==> src/rtl/uc_if.sv <==
// rtl/uc_if.sv - decode bus between instruction fields and the uc control outputs
interface uc_if;
    logic [6:0] op;
    logic [2:0] func3;
    logic       func7;
    logic       zero;
    logic       pcSrc;
    logic       branch;
    logic       resSrc;
    logic       memWrite;
    logic       aluSrc;
    logic       regWrite;
    logic [2:0] aluControl;
    logic [1:0] immSrc;
    logic       illegalOp;

    modport master (
        output op, func3, func7, zero,
        input  pcSrc, branch, resSrc, memWrite, aluSrc, regWrite,
               aluControl, immSrc, illegalOp
    );

    modport slave (
        input  op, func3, func7, zero,
        output pcSrc, branch, resSrc, memWrite, aluSrc, regWrite,
               aluControl, immSrc, illegalOp
    );
endinterface

==> src/rtl/uc.sv <==
// rtl/uc.sv - single-cycle RV32I control unit with sticky illegal-opcode flag (option: UC_ILLEGAL_GATE_EN)
module uc (
    input  logic clk,
    input  logic reset,
    uc_if.slave  bus
);

    logic       reg_write;
    logic       mem_write;
    logic       legal;
    logic       dec_branch;
    logic [1:0] alu_op;
    logic       illegal_q;
    logic       gate;

    // Main decoder: opcode to datapath selects; unknown opcodes drive all zeros.
    always_comb begin
        reg_write   = 1'b0;
        mem_write   = 1'b0;
        bus.immSrc  = 2'b00;
        bus.aluSrc  = 1'b0;
        bus.resSrc  = 1'b0;
        dec_branch  = 1'b0;
        alu_op      = 2'b00;
        legal       = 1'b1;
        case (bus.op)
            7'b0000011: begin
                reg_write  = 1'b1;
                bus.aluSrc = 1'b1;
                bus.resSrc = 1'b1;
            end
            7'b0100011: begin
                bus.immSrc = 2'b01;
                bus.aluSrc = 1'b1;
                mem_write  = 1'b1;
            end
            7'b0110011: begin
                reg_write = 1'b1;
                alu_op    = 2'b10;
            end
            7'b1100011: begin
                bus.immSrc = 2'b10;
                dec_branch = 1'b1;
                alu_op     = 2'b01;
            end
            7'b0010011: begin
                reg_write  = 1'b1;
                bus.aluSrc = 1'b1;
                alu_op     = 2'b10;
            end
            default: legal = 1'b0;
        endcase
    end

    // ALU decoder: only R-type (op[5]=1) with func7 set turns add into sub.
    always_comb begin
        bus.aluControl = 3'b000;
        case (alu_op)
            2'b01: bus.aluControl = 3'b001;
            2'b10: begin
                case (bus.func3)
                    3'b000:  bus.aluControl = (bus.op[5] && bus.func7) ? 3'b001 : 3'b000;
                    3'b010:  bus.aluControl = 3'b101;
                    3'b110:  bus.aluControl = 3'b011;
                    3'b111:  bus.aluControl = 3'b010;
                    default: bus.aluControl = 3'b000;
                endcase
            end
            default: bus.aluControl = 3'b000;
        endcase
    end

    // Sticky illegal-opcode flag; reset wins over a simultaneous set.
    always_ff @(posedge clk) begin
        if (reset) begin
            illegal_q <= 1'b0;
        end else if (!legal) begin
            illegal_q <= 1'b1;
        end
    end

`ifdef UC_ILLEGAL_GATE_EN
    assign gate = !legal || illegal_q;
`else
    assign gate = 1'b0;
`endif

    // Side-effecting strobes, optionally suppressed after a bad fetch.
    always_comb begin
        bus.branch    = dec_branch;
        bus.regWrite  = reg_write && !gate;
        bus.memWrite  = mem_write && !gate;
        bus.pcSrc     = dec_branch && bus.zero && !gate;
        bus.illegalOp = illegal_q;
    end

endmodule

==> src/flat_wrapper.sv <==
// flat-port wrapper written by rule: the top's interface ports become plain ports
module uc_flat 
  (clk, reset, bus_op, bus_func3, bus_func7, bus_zero, bus_pcSrc, bus_branch, bus_resSrc, bus_memWrite, bus_aluSrc, bus_regWrite, bus_aluControl, bus_immSrc, bus_illegalOp);
  uc_if bus_i ();
  input  logic clk;
  input  logic reset;
  input wire logic [$bits(bus_i.op)-1:0] bus_op;
  input wire logic [$bits(bus_i.func3)-1:0] bus_func3;
  input wire logic [$bits(bus_i.func7)-1:0] bus_func7;
  input wire logic [$bits(bus_i.zero)-1:0] bus_zero;
  output wire logic [$bits(bus_i.pcSrc)-1:0] bus_pcSrc;
  output wire logic [$bits(bus_i.branch)-1:0] bus_branch;
  output wire logic [$bits(bus_i.resSrc)-1:0] bus_resSrc;
  output wire logic [$bits(bus_i.memWrite)-1:0] bus_memWrite;
  output wire logic [$bits(bus_i.aluSrc)-1:0] bus_aluSrc;
  output wire logic [$bits(bus_i.regWrite)-1:0] bus_regWrite;
  output wire logic [$bits(bus_i.aluControl)-1:0] bus_aluControl;
  output wire logic [$bits(bus_i.immSrc)-1:0] bus_immSrc;
  output wire logic [$bits(bus_i.illegalOp)-1:0] bus_illegalOp;
  assign bus_i.op = bus_op;
  assign bus_i.func3 = bus_func3;
  assign bus_i.func7 = bus_func7;
  assign bus_i.zero = bus_zero;
  assign bus_pcSrc = bus_i.pcSrc;
  assign bus_branch = bus_i.branch;
  assign bus_resSrc = bus_i.resSrc;
  assign bus_memWrite = bus_i.memWrite;
  assign bus_aluSrc = bus_i.aluSrc;
  assign bus_regWrite = bus_i.regWrite;
  assign bus_aluControl = bus_i.aluControl;
  assign bus_immSrc = bus_i.immSrc;
  assign bus_illegalOp = bus_i.illegalOp;
  uc u_core (.clk(clk), .reset(reset), .bus(bus_i));
endmodule
==> config.mk <==
export PLATFORM = asap7
export DESIGN_NAME = uc_flat
export DESIGN_NICKNAME = d
export VERILOG_FILES = /design/src/rtl/uc_if.sv /design/src/rtl/uc.sv /design/src/flat_wrapper.sv
export SDC_FILE = /design/constraint.sdc
export NUM_CORES = 1
export LEC_CHECK = 0
export ABC_CLOCK_PERIOD_IN_PS = 80
export BUFFER_PORTS_ARGS = -buffer_cell BUFx4_ASAP7_75t_R
export CAP_MARGIN = 20
export CORE_AREA = 1 1 5.1 5.3
export CORNER = BC
export CTS_BUF_LIST = BUFx8_ASAP7_75t_R
export DETAILED_ROUTE_END_ITERATION = 6
export DIE_AREA = 0 0 6.1 6.3
export MAX_ROUTING_LAYER = M5
export PLACE_DENSITY = 0.56
export SLEW_MARGIN = 20
export SYNTH_ARGS = -nofsm -noshare
export SYNTH_HDL_FRONTEND = slang
export SYNTH_SLANG_ARGS = --single-unit
==> constraint.sdc <==
# times in ps, capacitances in fF
create_clock -name clk -period 80 [get_ports clk]
set_input_delay 4 -clock clk [delete_from_list [all_inputs] [get_ports clk]]
set_output_delay 4 -clock clk [all_outputs]
set_load 1 [all_outputs]
==> asap7_excerpts/config.mk <==
# Excerpt of asap7/config.mk
# The design's config.mk overrides what is set with ?=.
export DONT_USE_CELLS          = *x1p*_ASAP7* *xp*_ASAP7*
export DONT_USE_CELLS          += SDF* ICG*
export PLACE_DENSITY ?= 0.60
export MIN_ROUTING_LAYER       ?= M2
export MIN_CLK_ROUTING_LAYER   ?= M4
export MAX_ROUTING_LAYER       ?= M7
==> asap7_excerpts/tech.lef <==
# Excerpt of asap7/lef/asap7_tech_1x_201209.lef
LAYER M1
  TYPE ROUTING ;
  DIRECTION VERTICAL ;
  PITCH 0.036 ;
  WIDTH 0.018 ;
END M1
LAYER M2
  TYPE ROUTING ;
  DIRECTION HORIZONTAL ;
  WIDTH 0.018 ;
  PITCH 0.045 0.036 ;
END M2
LAYER M3
  TYPE ROUTING ;
  DIRECTION VERTICAL ;
  PITCH 0.036 ;
  WIDTH 0.018 ;
END M3
LAYER M4
  TYPE ROUTING ;
  DIRECTION HORIZONTAL ;
  PITCH 0.048 ;
  WIDTH 0.024 ;
END M4
LAYER M5
  TYPE ROUTING ;
  DIRECTION VERTICAL ;
  PITCH 0.048 ;
  WIDTH 0.024 ;
END M5
LAYER M6
  TYPE ROUTING ;
  DIRECTION HORIZONTAL ;
  PITCH 0.064 ;
  WIDTH 0.032 ;
END M6
LAYER M7
  TYPE ROUTING ;
  DIRECTION VERTICAL ;
  PITCH 0.064 ;
  WIDTH 0.032 ;
  TYPE ROUTING ;
  DIRECTION VERTICAL ;
END M7
# Excerpt of asap7/lef/asap7sc7p5t_28_R_1x_220121a.lef
SITE asap7sc7p5t
  CLASS CORE ;
  SIZE 0.054 BY 0.270 ;
END asap7sc7p5t
==> asap7_excerpts/setRC.tcl <==
# Excerpt of asap7/setRC.tcl
# kohm/um and fF/um, for estimates until the routed wires are extracted.
set_layer_rc -layer M2 -resistance 4.62311E-02 -capacitance 1.84542E-01
set_layer_rc -layer M3 -resistance 3.63251E-02 -capacitance 1.53955E-01
set_layer_rc -layer M4 -resistance 2.03083E-02 -capacitance 1.89434E-01
set_layer_rc -layer M5 -resistance 1.93005E-02 -capacitance 1.71593E-01
set_layer_rc -layer M6 -resistance 1.18619E-02 -capacitance 1.76146E-01
set_layer_rc -layer M7 -resistance 1.25311E-02 -capacitance 1.47030E-01
set_wire_rc -signal -resistance 3.23151E-02 -capacitance 1.73323E-01
set_wire_rc -clock -resistance 5.13971E-02 -capacitance 1.44549E-01
==> asap7_excerpts/cells.lib <==
/* Excerpt of the cell library that the flow read, with its values unchanged. Cells: for some kinds
   of gate, the type with the most instances after synthesis (run 1). It also covers part of the
   worst setup path after layout (run 1). Delay tables are given for some arcs of that path, cut to
   the rows and columns near its slews and loads. Units and nominal conditions, the same in each
   file, are given once. Other cells, attributes and tables are omitted. */
/* asap7/lib/NLDM/asap7sc7p5t_INVBUF_RVT_FF_nldm_220122.lib.gz */
library (asap7sc7p5t_INVBUF_RVT_FF_nldm_211120) {
  delay_model : table_lookup;
  capacitive_load_unit (1,ff);
  leakage_power_unit : "1pW";
  time_unit : "1ps";
  voltage_unit : "1V";
  input_threshold_pct_fall : 50;
  input_threshold_pct_rise : 50;
  nom_temperature : 0;
  nom_voltage : 0.77;
  output_threshold_pct_fall : 50;
  output_threshold_pct_rise : 50;
  slew_lower_threshold_pct_fall : 10;
  slew_lower_threshold_pct_rise : 10;
  slew_upper_threshold_pct_fall : 90;
  slew_upper_threshold_pct_rise : 90;
  operating_conditions (PVT_0P77V_0C) {
    process : 1;
    temperature : 0;
    voltage : 0.77;
  }
  lu_table_template (delay_template_7x7_x1) {
    variable_1 : input_net_transition;
    variable_2 : total_output_net_capacitance;
  }
  cell (BUFx12f_ASAP7_75t_R) {
    area : 0.26244;
    pin (Y) {
      direction : output;
      function : "A";
      max_capacitance : 368.64;
      timing () {
        related_pin : "A";
        timing_sense : positive_unate;
        timing_type : combinational;
        cell_fall (delay_template_7x7_x1) {
          index_1 ("5, 10");
          index_2 ("5.76, 11.52");
          values ( \
            "12.252, 13.9989", \
            "13.8548, 15.603" \
          );
        }
      }
    }
    pin (A) {
      direction : input;
      capacitance : 2.60175;
    }
  }
  cell (BUFx2_ASAP7_75t_R) {
    area : 0.0729;
    leakage_power () {
      value : 86.9786;
    }
    pin (Y) {
      direction : output;
      function : "A";
      max_capacitance : 92.16;
    }
    pin (A) {
      direction : input;
      capacitance : 0.577042;
    }
  }
  cell (BUFx4f_ASAP7_75t_R) {
    area : 0.11664;
    pin (Y) {
      direction : output;
      function : "A";
      max_capacitance : 184.32;
      timing () {
        related_pin : "A";
        timing_sense : positive_unate;
        timing_type : combinational;
        cell_rise (delay_template_7x7_x1) {
          index_1 ("10, 20");
          index_2 ("2.88, 5.76");
          values ( \
            "13.8758, 16.171", \
            "16.5135, 18.815" \
          );
        }
      }
    }
    pin (A) {
      direction : input;
      capacitance : 1.08995;
    }
  }
  cell (INVx1_ASAP7_75t_R) {
    area : 0.04374;
    leakage_power () {
      value : 32.6162;
    }
    pin (Y) {
      direction : output;
      function : "!A";
      max_capacitance : 46.08;
    }
    pin (A) {
      direction : input;
      capacitance : 0.683716;
    }
  }
  cell (INVx3_ASAP7_75t_R) {
    area : 0.0729;
    pin (Y) {
      direction : output;
      function : "!A";
      max_capacitance : 92.16;
      timing () {
        related_pin : "A";
        timing_sense : negative_unate;
        timing_type : combinational;
        cell_rise (delay_template_7x7_x1) {
          index_1 ("5, 10");
          index_2 ("1.44, 2.88, 5.76");
          values ( \
            "4.33433, 5.65107, 8.23892", \
            "5.52383, 7.24391, 9.95335" \
          );
        }
      }
    }
    pin (A) {
      direction : input;
      capacitance : 1.95945;
    }
  }
}
/* asap7/lib/NLDM/asap7sc7p5t_SIMPLE_RVT_FF_nldm_211120.lib.gz */
library (asap7sc7p5t_SIMPLE_RVT_FF_nldm_250407) {
  lu_table_template (delay_template_7x7) {
    variable_1 : input_net_transition;
    variable_2 : total_output_net_capacitance;
  }
  cell (AND4x2_ASAP7_75t_R) {
    area : 0.11664;
    cell_leakage_power : 82.5272;
    leakage_power () {
      value : 82.5272;
    }
    pin (Y) {
      direction : output;
      function : "(A * B * C * D)";
      max_capacitance : 92.16;
      timing () {
        related_pin : "D";
        timing_sense : positive_unate;
        timing_type : combinational;
        cell_rise (delay_template_7x7) {
          index_1 ("5, 10");
          index_2 ("2.88, 5.76, 11.52");
          values ( \
            "29.5639, 34.8911, 43.8691", \
            "30.1883, 35.5136, 44.4924" \
          );
        }
      }
    }
    pin (A) {
      direction : input;
      capacitance : 0.656848;
    }
    pin (B) {
      direction : input;
      capacitance : 0.613642;
    }
    pin (C) {
      direction : input;
      capacitance : 0.611367;
    }
    pin (D) {
      direction : input;
      capacitance : 0.629098;
    }
  }
  cell (AND5x1_ASAP7_75t_R) {
    area : 0.11664;
    pin (Y) {
      direction : output;
      function : "(A * B * C * D * E)";
      max_capacitance : 368.64;
      timing () {
        related_pin : "A";
        timing_sense : positive_unate;
        timing_type : combinational;
        cell_rise (delay_template_7x7) {
          index_1 ("20, 40");
          index_2 ("5.76, 11.52, 23.04");
          values ( \
            "42.3615, 58.2987, 88.7789", \
            "46.6316, 62.6199, 93.1174" \
          );
        }
      }
    }
    pin (A) {
      direction : input;
      capacitance : 0.565781;
    }
    pin (B) {
      direction : input;
      capacitance : 0.521039;
    }
    pin (C) {
      direction : input;
      capacitance : 0.519626;
    }
    pin (D) {
      direction : input;
      capacitance : 0.519304;
    }
    pin (E) {
      direction : input;
      capacitance : 0.560405;
    }
  }
  cell (NOR2x1_ASAP7_75t_R) {
    area : 0.08748;
    cell_leakage_power : 45.8729;
    leakage_power () {
      value : 45.8729;
    }
    pin (Y) {
      direction : output;
      function : "(!A * !B)";
      max_capacitance : 46.08;
    }
    pin (A) {
      direction : input;
      capacitance : 1.08944;
    }
    pin (B) {
      direction : input;
      capacitance : 1.10419;
    }
  }
  cell (OR3x1_ASAP7_75t_R) {
    area : 0.08748;
    cell_leakage_power : 72.8067;
    leakage_power () {
      value : 72.8067;
    }
    pin (Y) {
      direction : output;
      function : "(A) + (B) + (C)";
      max_capacitance : 46.08;
    }
    pin (A) {
      direction : input;
      capacitance : 0.653695;
    }
    pin (B) {
      direction : input;
      capacitance : 0.613187;
    }
    pin (C) {
      direction : input;
      capacitance : 0.646268;
    }
  }
}
# Cells and area after synthesis (run 1), for the excerpt's cell types
[synth_cell_usage] lib_cell="INVx1" n=9 area_um2=0.394
[synth_cell_usage] lib_cell="AND4x2" n=3 area_um2=0.350
[synth_cell_usage] lib_cell="NOR2x1" n=3 area_um2=0.262
[synth_cell_usage] lib_cell="AND5x1" n=2 area_um2=0.233
[synth_cell_usage] lib_cell="OR3x1" n=2 area_um2=0.175
[synth_cell_usage] lib_cell="BUFx2" n=2 area_um2=0.146
[synth_cell_usage] lib_cell="other types (12)" n=12 area_um2=1.575
[synth_cell_usage] lib_cell="all cells" n=33 area_um2=3.135

# Cell delays on the worst setup path of the routed design (run 1)
# With extracted wires. A load is pins plus wire; the timer also models wire resistance, so a delay can differ from the table's value at that load.
[layout_path_start] path_kind="in2out" input_arrival_ps=4.0
[layout_arcs] lib_cell="BUFx12f" arc="A -> Y" edges="fall -> fall" wire_delay_in_ps=0.2 input_slew_ps=0.6 fanout=3 output_load_fF=3.39 cell_delay_ps=10.1
[layout_arcs] lib_cell="INVx3" arc="A -> Y" edges="fall -> rise" wire_delay_in_ps=0.1 input_slew_ps=5.2 fanout=1 output_load_fF=0.74 cell_delay_ps=3.7
[layout_arcs] lib_cell="AND4x2" arc="D -> Y" edges="rise -> rise" wire_delay_in_ps=0.1 input_slew_ps=3.4 fanout=5 output_load_fF=4.03 cell_delay_ps=31.3
[layout_arcs] lib_cell="AND5x1" arc="A -> Y" edges="rise -> rise" wire_delay_in_ps=0.4 input_slew_ps=20.5 fanout=1 output_load_fF=1.14 cell_delay_ps=29.6
[layout_arcs] lib_cell="BUFx4f" arc="A -> Y" edges="rise -> rise" wire_delay_in_ps=0.1 input_slew_ps=14.4 fanout=1 output_load_fF=1.17 cell_delay_ps=13.6
[layout_path_end] arrival_time_ps=93.5 t_required_ps=76.0 slack_ps=-17.5

==> key figures, run 1 <==
Run status
  • Status: complete, but fails checks
  • Failing checks: negative setup slack

Critical path
  • CP max FO: 5
  • Crit path depth: 5
  • CP bufs+invs: 3
  • Setup crit start: bus_op[2]
  • Critical path class: input pin to primary output
  • Required time of the critical path: roughly 76 ps
  • Crit path capture: bus_aluControl[1]
  • Slowest CP cell: AND4x2
  • Delay-heaviest family, CP: simple AND/OR/NAND/NOR gates
  • Flop2flop setup slack: around 1.6 ps
  • Worst r2r dst: u_core.bus.illegalOp
  • Slowest stage delay, CP: ~31 ps
  • R2R Path Start: u_core.bus.illegalOp
  • Startpoint types: input pin
  • Worst Path Arrival: between 90 and 100 ps
  • Worst-case reg-to-reg path depth: 2
  • Cell Chain, Critical Path: BUFx12f -> INVx3 -> AND4x2 -> AND5x1 -> BUFx4f
  • Critical Path Sink Type: primary output

Yosys
  • Xor and xnor area share after synthesis: 0%
  • Synth Register Bits: 1
  • Seq/Total Area, Yosys: 9.30%
  • Compound-gate portion of the synthesized area: a little under a quarter
  • Synth Instances: 33
  • Synthesized Nets: 47
  • Netlist cell types: 18
  • Mean Syn Cell Area: approximately 0.095 µm²
  • Synth Warn #: 1
  • Netlist Area Pre-Place: roughly 3.1 µm²
  • Post-synthesis adder-cell area fraction: 0%
  • Simple-gate area share of the yosys netlist: 48.4%
  • Post-synth top area cell: INVx1
  • Main combinational cell family by area after synthesis: simple AND/OR/NAND/NOR gates
  • Share of the synthesized area in the top cell type: roughly 13%
  • Ranking of synthesized cells by area: INVx1 (13%), AND4x2 (11%), DFFHQNx1 (9.3%), NOR2x1 (8.4%), AND5x1 (7.4%)

STA
  • Slew Viols, Final: 0
  • Final Hold Viols: 0
  • Worst slew margin: 92.8%
  • Setup Skew: 0 ps
  • Worst-Margin Slew: between 20 and 25 ps
  • Final setup margin: -17.5 ps
  • Max Clk Rate: 10300 MHz
  • RSZ-0062 raised after global routing: true
  • Final Cycle Share: 122%
  • Final min period: around 97 ps
  • Final setup vio count: 12

Place
  • Gpl congestion: approximately 0.51
  • Port buffer count: 25
  • Placed cells: 90
  • Setup WS pre-CTS: -31.3 ps
  • Dpl hpwl: 91.9 µm

Power
  • Maximum VDD drop: about 3.3 mV
  • Net Sw Frac: between 20% and 30%
  • Leak pwr: ~0.0061 µW
  • P_int: ~76 µW
  • Clock Power Share: 0%
  • Seq pwr share: a little under a fifth
  • Switching pwr: approximately 31 µW
  • Comb pwr share: between 80% and 90%
  • Power Density: ~13000 nW/µm²

Floorplan
  • Chip width: about 6.1 µm
  • Starting Density: a little under a fifth
  • Standard-cell rows: 15
  • Die Span Y: approximately 6.3 µm
  • Die Area: 38.4 µm²
  • Io pins: 26
  • Core footprint: around 16 µm²

Routing
  • Total Wirelength: around 110 µm
  • Initial DRC count: 11
  • M3 wire len: about 40 µm
  • Vias/cell: ~4.5
  • M4 wire len: between 10 and 15 µm
  • DR top layer: M5
  • Drt pass-1 iters: 2
  • M2 WL: roughly 43 µm
  • DRT antenna net count: 0
  • Post-DR wirelength/cell: about 1.2 µm
  • DRC Markers: 0
  • Vias: roughly 420

Global routing
  • GRT Util Overall: under 10%
  • Global-route wire length before repair: between 150 and 200 µm
  • Vias in the first global route: 410
  • Largest net degree at the start of global routing: 7
  • Total congestion overflow: 0

Final layout
  • Commonest non-fill, non-tap cell in the layout: BUFx4f
  • Share of cells above drive strength 1: 79.0%
  • Area grow syn2layout: 171%
  • Most frequent cells in the layout: BUFx4f (8), BUFx4 (7), BUFx6f (7)
  • Diode count: 0
  • Max reg flops: 1
  • Nets: 78
  • Final Instance Count excl. Fillers: a little over 90

CTS
  • Post-CTS Hold Buffers: 0
  • Worst-path clk slew: about 0.19 ps
  • Worst skew pair latency: around 0.060 ps

Run
  • Max-Cap Viols: 0

Hold path
  • Hold/Removal Path Class: input pin to flip-flop
[metal layers]
| layer | vias up | track usage (%) |
|---|---|---|
| M1 | 173 | - |
| M2 | 201 | 7.95 |
| M3 | 30 | 5.53 |
| M4 | 11 | 0.573 |
| M5 | 0 | 1.63 |
| M6 | 0 | - |
| M7 | - | - |
[metrics by stage]
stage                     setup TNS (ps)  area, µm²  util, %  hold WS, ps  total power, µW
after floorplan                        0       3.13        -         13.0             40.7
after global placement              -249       6.82     41.6         29.6             83.2
after detailed placement            -252       6.82     41.6         30.1             83.4
after CTS                           -110       7.71     47.0         30.0             96.6
after global routing                -136       8.49     51.7         30.6              110
final                               -114       8.49     51.7         29.8              107
[logic make-up (layout without fill, tap and decap cells)]
family,after synthesis,after routing
DFF,1,1
buffers and inverters,12,41
AOI/OAI and AO/OA,5,5
and+or+nand+nor,15,15
[how the worst min path moves through the flow]
stage / startpoint / end / cells after the start
finish: reset / u_core.bus.illegalOp / 3
detailed placement: reset / u_core.bus.illegalOp / 3
global route: reset / u_core.bus.illegalOp / 3
CTS: reset / u_core.bus.illegalOp / 3
global placement: reset / u_core.bus.illegalOp / 3
floorplan: reset / u_core.bus.illegalOp / 2
[power groups by stage]
stage	clock (µW)	sequential (µW)	combinational, µW
2_1_floorplan	0	20.0	20.7
3_3_place_gp	0	20.0	63.2
3_5_place_dp	0	20.0	63.4
4_1_cts	0	20.0	76.6
5_1_grt	0	20.1	89.8
6_report	0	20.0	86.9
[tightest hold or removal path: cells and delay by family]
family	cells	cell delay, ps
AO/OA/AOI/OAI	1	16
buffers and inverters	2	19
[final cells by class]
| class | instances | area (µm²) |
|---|---|---|
| Multi-Input combinational cell | 20 | 2.55 |
| Sequential cell | 1 | 0.292 |
| Tap cell | 30 | 0.875 |
| Timing Repair Buffer | 31 | 4.16 |
| Fill cell | 104 | 7.92 |
| Inverter | 10 | 0.612 |
[repair_timing]
item | 4_1_cts | 5_1_grt
setup endpoints to repair | 12 | 12
pin swaps | 7 | 7
resized for setup | 37 | 10
setup buffers | 0 | 2
[synthesized netlist by cell type (all sizes together)]
master and number:
AND3 1, AND2 1, BUF 2, OR5 1, NOR2 3, OA31 1
AOI211 1, AND4 3, DFFHQN 1, INV 10, OA21 1, NAND2 1
OR4 1, OA211 1, OR3 2, AND5 2, AOI21 1
Power figures use the tool's default switching activity.
==> inputs of run 2 (changes only) <==
--- a/config.mk
+++ b/config.mk
@@ -14,7 +14,7 @@
 export DETAILED_ROUTE_END_ITERATION = 6
 export DIE_AREA = 0 0 6.1 6.3
 export MAX_ROUTING_LAYER = M5
-export PLACE_DENSITY = 0.56
+export PLACE_DENSITY = 0.45
 export SLEW_MARGIN = 20
 export SYNTH_ARGS = -nofsm -noshare
 export SYNTH_HDL_FRONTEND = slang
==> key figures, run 2 (synthesized netlist as in run 1, its figures left out) <==
Final layout
  • FF/Latch Area: 0.292 µm²
  • Fillers: 105
  • Max reg flops: 1
  • Most frequent cells in the layout: BUFx6f (10), BUFx4 (8), BUFx4f (6)
  • Diode count: 0
  • Multi-input logic area: around 2.5 µm²
  • Area grow syn2layout: 173%
  • Nets: 80
  • Commonest non-fill, non-tap cell in the layout: BUFx6f
  • Share of cells above drive strength 1: 78.1%

Power
  • Maximum VDD drop: ~3.8 mV
  • Clock Power Share: 0%
  • Net Sw Frac: between 20% and 30%
  • Comb pwr share: between 80 and 90%
  • Leak pwr: between 0.006 and 0.007 µW
  • Power Density: approximately 13000 nW/µm²
  • Seq pwr share: a little under a fifth
  • P_int: between 70 and 80 µW
  • Switching pwr: 30.4 µW

Routing
  • M4 wire len: roughly 8 µm
  • DR top layer: M5
  • Vias/cell: 4.68
  • Vias: 440
  • Total Wirelength: 110 µm
  • Drt pass-1 iters: 1
  • M3 wire len: 46 µm
  • DRT antenna net count: 0
  • M2 WL: around 42 µm
  • Initial DRC count: 0
  • DRC Markers: 0
  • Post-DR wirelength/cell: roughly 1.2 µm

Place
  • Gpl congestion: between 0.5 and 0.6
  • Port buffer count: 25
  • Dpl hpwl: about 96 µm
  • Setup WS pre-CTS: -31.2 ps

Floorplan
  • Core footprint: 16.4 µm²
  • Standard-cell rows: 15
  • Die Area: 38.4 µm²
  • Io pins: 26
  • Chip width: between 6 and 7 µm
  • Die Span Y: between 6 and 7 µm
  • Starting Density: a little under a fifth

Critical path
  • Flop2flop setup slack: between 1.5 and 2 ps
  • Required time of the critical path: 76 ps
  • R2R Path Start: u_core.bus.illegalOp
  • Worst Path Arrival: between 90 and 100 ps
  • Critical path class: input pin to primary output
  • CP max FO: 5
  • Startpoint types: input pin
  • Critical Path Sink Type: primary output
  • Worst-case reg-to-reg path depth: 2
  • Worst r2r dst: u_core.bus.illegalOp

Hold path
  • Hold/Removal Path Class: input pin to flip-flop
  • Hold path cells: 3
  • Hold wc startpoint: reset
  • Hold path endpoint: u_core.bus.illegalOp

STA
  • Worst-Margin Slew: between 20 and 25 ps
  • Final min period: 97.6 ps
  • Max Clk Rate: 10200 MHz
  • Setup Skew: 0 ps
  • Final setup margin: -17.6 ps
  • Fin Setup TNS: -118 ps
  • Worst slew margin: a little over 90%
  • Final Cycle Share: 122%
  • Final setup vio count: 12
  • Final Hold Viols: 0
  • Slew Viols, Final: 0
  • RSZ-0062 raised after global routing: true

CTS
  • Worst-path clk slew: 0.3 ps
  • Worst skew pair latency: 0.08 ps
  • Post-CTS Hold Buffers: 0

Run status
  • Failing checks: negative setup slack
  • Status: complete, but fails checks

Global routing
  • Global-route wire length before repair: between 150 and 200 µm
  • GRT Util Overall: around 4.8%
  • Vias in the first global route: ~490
  • Largest net degree at the start of global routing: 6
  • Total congestion overflow: 0

Run
  • Max-Cap Viols: 0
run 2: critical path: stages:
cell	delay (ps)
BUFx12f	10
INVx2	4
AND4x2	31
AND5x1	30
BUFx4f	14
run 2: what timing repair did:
item,in CTS,in global routing
pin swaps,10,7
setup endpoints to repair,12,12
setup buffers,1,1
endpoints found under the hold margin,0,0
gates resized for setup,40,5
run 2: through the flow:
| step | area, µm² | hold slack (ps) | power (µW) | utilization, % | instances |
|---|---|---|---|---|---|
| 2_1_floorplan | 3.13 | 13.0 | 40.7 | - | 33 |
| 3_3_place_gp | 7.00 | 30.0 | 86.7 | 42.7 | 92 |
| 3_5_place_dp | 7.00 | 29.8 | 86.7 | 42.7 | 92 |
| 4_1_cts | 8.22 | 30.0 | 104 | 50.1 | 93 |
| 5_1_grt | 8.56 | 30.5 | 111 | 52.2 | 94 |
| 6_report | 8.56 | 29.8 | 107 | 52.2 | 94 |
run 2: worst max-delay path by stage:
stage	from	endpoint	slack (ps)	depth (start not counted)
CTS	bus_op[3]	bus_aluControl[2]	-19	5
finish	bus_op[2]	bus_aluControl[2]	-18	5
floorplan	u_core.bus.illegalOp	u_core.bus.illegalOp	1	2
global route	bus_op[2]	bus_aluControl[2]	-19	5
global placement	bus_op[2]	bus_aluControl[2]	-31	5
detailed placement	bus_op[2]	bus_aluControl[1]	-31	5
run 2: layout make-up:
class | count | share of cell area [%]
inverter | 10 | 6.81
multi-input combinational | 20 | 29.1
sequential | 1 | 3.41
tap | 30 | 10.2
timing repair buffer | 33 | 50.4
run 2: power groups by stage:
stage | logic, µW | registers, µW | clock network, µW
global placement | 66.7 | 20.0 | 0
detailed placement | 66.7 | 20.0 | 0
global route | 90.6 | 20.1 | 0
floorplan | 20.7 | 20.0 | 0
finish | 87.3 | 20.0 | 0
CTS | 83.6 | 20.0 | 0
run 2: routing by layer:
metal / vias to the layer above / GRT usage (%)
M6: 0 / -
M7: - / -
M1: 177 / -
M5: 0 / 2.18
M4: 22 / 0.803
M3: 32 / 6.51
M2: 209 / 8.57
==> inputs of run 3 (changes only) <==
--- a/config.mk
+++ b/config.mk
@@ -13,6 +13,7 @@
 export CTS_BUF_LIST = BUFx8_ASAP7_75t_R
 export DETAILED_ROUTE_END_ITERATION = 6
 export DIE_AREA = 0 0 6.1 6.3
+export GPL_TIMING_DRIVEN = 0
 export MAX_ROUTING_LAYER = M5
 export PLACE_DENSITY = 0.45
 export SLEW_MARGIN = 20
==> key figures, run 3 (synthesized netlist as in run 1, its figures left out) <==
Routing
  • Initial DRC count: 1
  • Vias/cell: approximately 4.3
  • Post-DR wirelength/cell: around 1.1 µm
  • Total Wirelength: slightly above 100 µm
  • DRT antenna net count: 0
  • Drt pass-1 iters: 2
  • DRC Markers: 0
  • Vias: between 300 and 400

Floorplan
  • Core footprint: about 16 µm²
  • Die Area: 38.4 µm²
  • Die Span Y: approximately 6.3 µm
  • Standard-cell rows: 15
  • Chip width: around 6 µm
  • Io pins: 26
  • Starting Density: 19.1%

Final layout
  • Commonest non-fill, non-tap cell in the layout: BUFx4f
  • Diode count: 0
  • Share of cells above drive strength 1: 73.3%
  • Most frequent cells in the layout: BUFx4f (9), BUFx4 (8), INVx3 (4), BUFx3 (4), BUFx6f (4)
  • Nets: 76
  • Fillers: between 100 and 150
  • Max reg flops: 1
  • Final Instance Count excl. Fillers: 90
  • Layout Utilization: around 48%
  • Finished Cell Area: 7.80 µm²
  • FF/Latch Area: 0.292 µm²
  • Area grow syn2layout: 149%
  • Multi-input logic area: 2.30 µm²

Global routing
  • Global routing usage on M4: 0.688%
  • Grt M3 use: 5.94%
  • Total congestion overflow: 0
  • M2 Use GR: a little under 7%
  • Global-route wire length before repair: roughly 170 µm
  • Gr busiest metal: M2
  • GRT Util Overall: under 10%
  • Vias in the first global route: around 400
  • Largest net degree at the start of global routing: 7

STA
  • Fin Setup TNS: -134 ps
  • Worst slew margin: between 90% and 100%
  • Final setup vio count: 12
  • RSZ-0062 raised after global routing: true
  • Max Clk Rate: between 10000 and 15000 MHz
  • Slew Viols, Final: 0
  • Final Hold Viols: 0
  • Final min period: between 90 and 100 ps
  • Final setup margin: -18.7 ps
  • Final Cycle Share: 123%
  • Worst-Margin Slew: approximately 22 ps
  • Setup Skew: 0 ps

Critical path
  • Setup crit start: bus_op[3]
  • Crit path capture: bus_immSrc[0]
  • Cell Chain, Critical Path: BUFx12f -> INVx2 -> AND4x2 -> AND3x1 -> BUFx3 -> BUFx6f
  • Startpoint types: input pin
  • Worst-case reg-to-reg path depth: 2
  • CP max FO: 5
  • Worst r2r dst: u_core.bus.illegalOp
  • Worst Path Arrival: 95 ps
  • Critical path class: input pin to primary output
  • Crit path depth: 6
  • R2R Path Start: u_core.bus.illegalOp
  • CP bufs+invs: 4
  • Slowest CP cell: AND4x2
  • Critical Path Sink Type: primary output
  • Slowest stage delay, CP: around 31 ps
  • Required time of the critical path: 76 ps
  • Flop2flop setup slack: around 1.7 ps
  • Delay-heaviest family, CP: simple AND/OR/NAND/NOR gates

CTS
  • Worst skew pair latency: 0.05 ps
  • Post-CTS Hold Buffers: 0
  • Worst-path clk slew: around 0.17 ps

Place
  • Gpl congestion: roughly 0.50
  • Port buffer count: 25
  • DP Area: approximately 6.6 µm²
  • Setup WS pre-CTS: -34.2 ps
  • Placed cells: 88
  • Dpl hpwl: ~90 µm

Run status
  • Status: complete, but fails checks
  • Failing checks: negative setup slack

Power
  • Leak pwr: roughly 0.0057 µW
  • Power Density: between 10000 and 15000 nW/µm²
  • Maximum VDD drop: 3.47 mV

Hold path
  • Hold/Removal Path Class: input pin to flip-flop

Run
  • Max-Cap Viols: 0
==> run 3: layer usage <==
metal	part of all wire (%)	wire [µm]
M7	0	0
M5	13	13
M2	37	37
M4	7.9	8
M6	0	0
M3	41	41
==> run 3: worst min path at each step <==
stage / start / end / slack, ps / cells past startpoint
2_1_floorplan: reset / u_core.bus.illegalOp / 13 / 2
3_3_place_gp: reset / u_core.bus.illegalOp / 30 / 3
3_5_place_dp: reset / u_core.bus.illegalOp / 30 / 3
4_1_cts: reset / u_core.bus.illegalOp / 30 / 3
5_1_grt: reset / u_core.bus.illegalOp / 31 / 3
6_report: reset / u_core.bus.illegalOp / 30 / 3
==> run 3: what timing repair did <==
item	in CTS	in global routing
cloned	0	0
setup buffers	2	0
gates resized for setup	36	7
endpoints found under the setup margin	12	12
pin swaps	11	7
==> run 3: power by group <==
group / internal [µW] / leakage (µW) / total, µW / switching [µW]
Clock: 0 / 0 / 0 / 0
Combinational: 46.2 / 0.00551 / 73.5 / 27.3
Sequential: 19.7 / 0.000151 / 20.0 / 0.286
==> run 3: worst min-delay path: cells and delay by family <==
kind,cells,cell delay (ps)
compound gates,1,16
buf+inv,2,19
==> run 3: cell type report <==
cell class                 instances  share of cell area, %
inverter                          10                   8.04
timing repair buffer              27                   45.2
buffer                             2                   2.24
tap                               30                   11.2
sequential                         1                   3.74
multi-input combinational         20                   29.5
==> run 3: through the flow <==
stage                     power [µW]  hold slack (ps)
after floorplan                 40.7             13.0
after global placement          76.9             29.9
after detailed placement        76.6             29.9
after CTS                       89.0             30.0
after global routing            96.4             30.6
final                           93.5             29.7
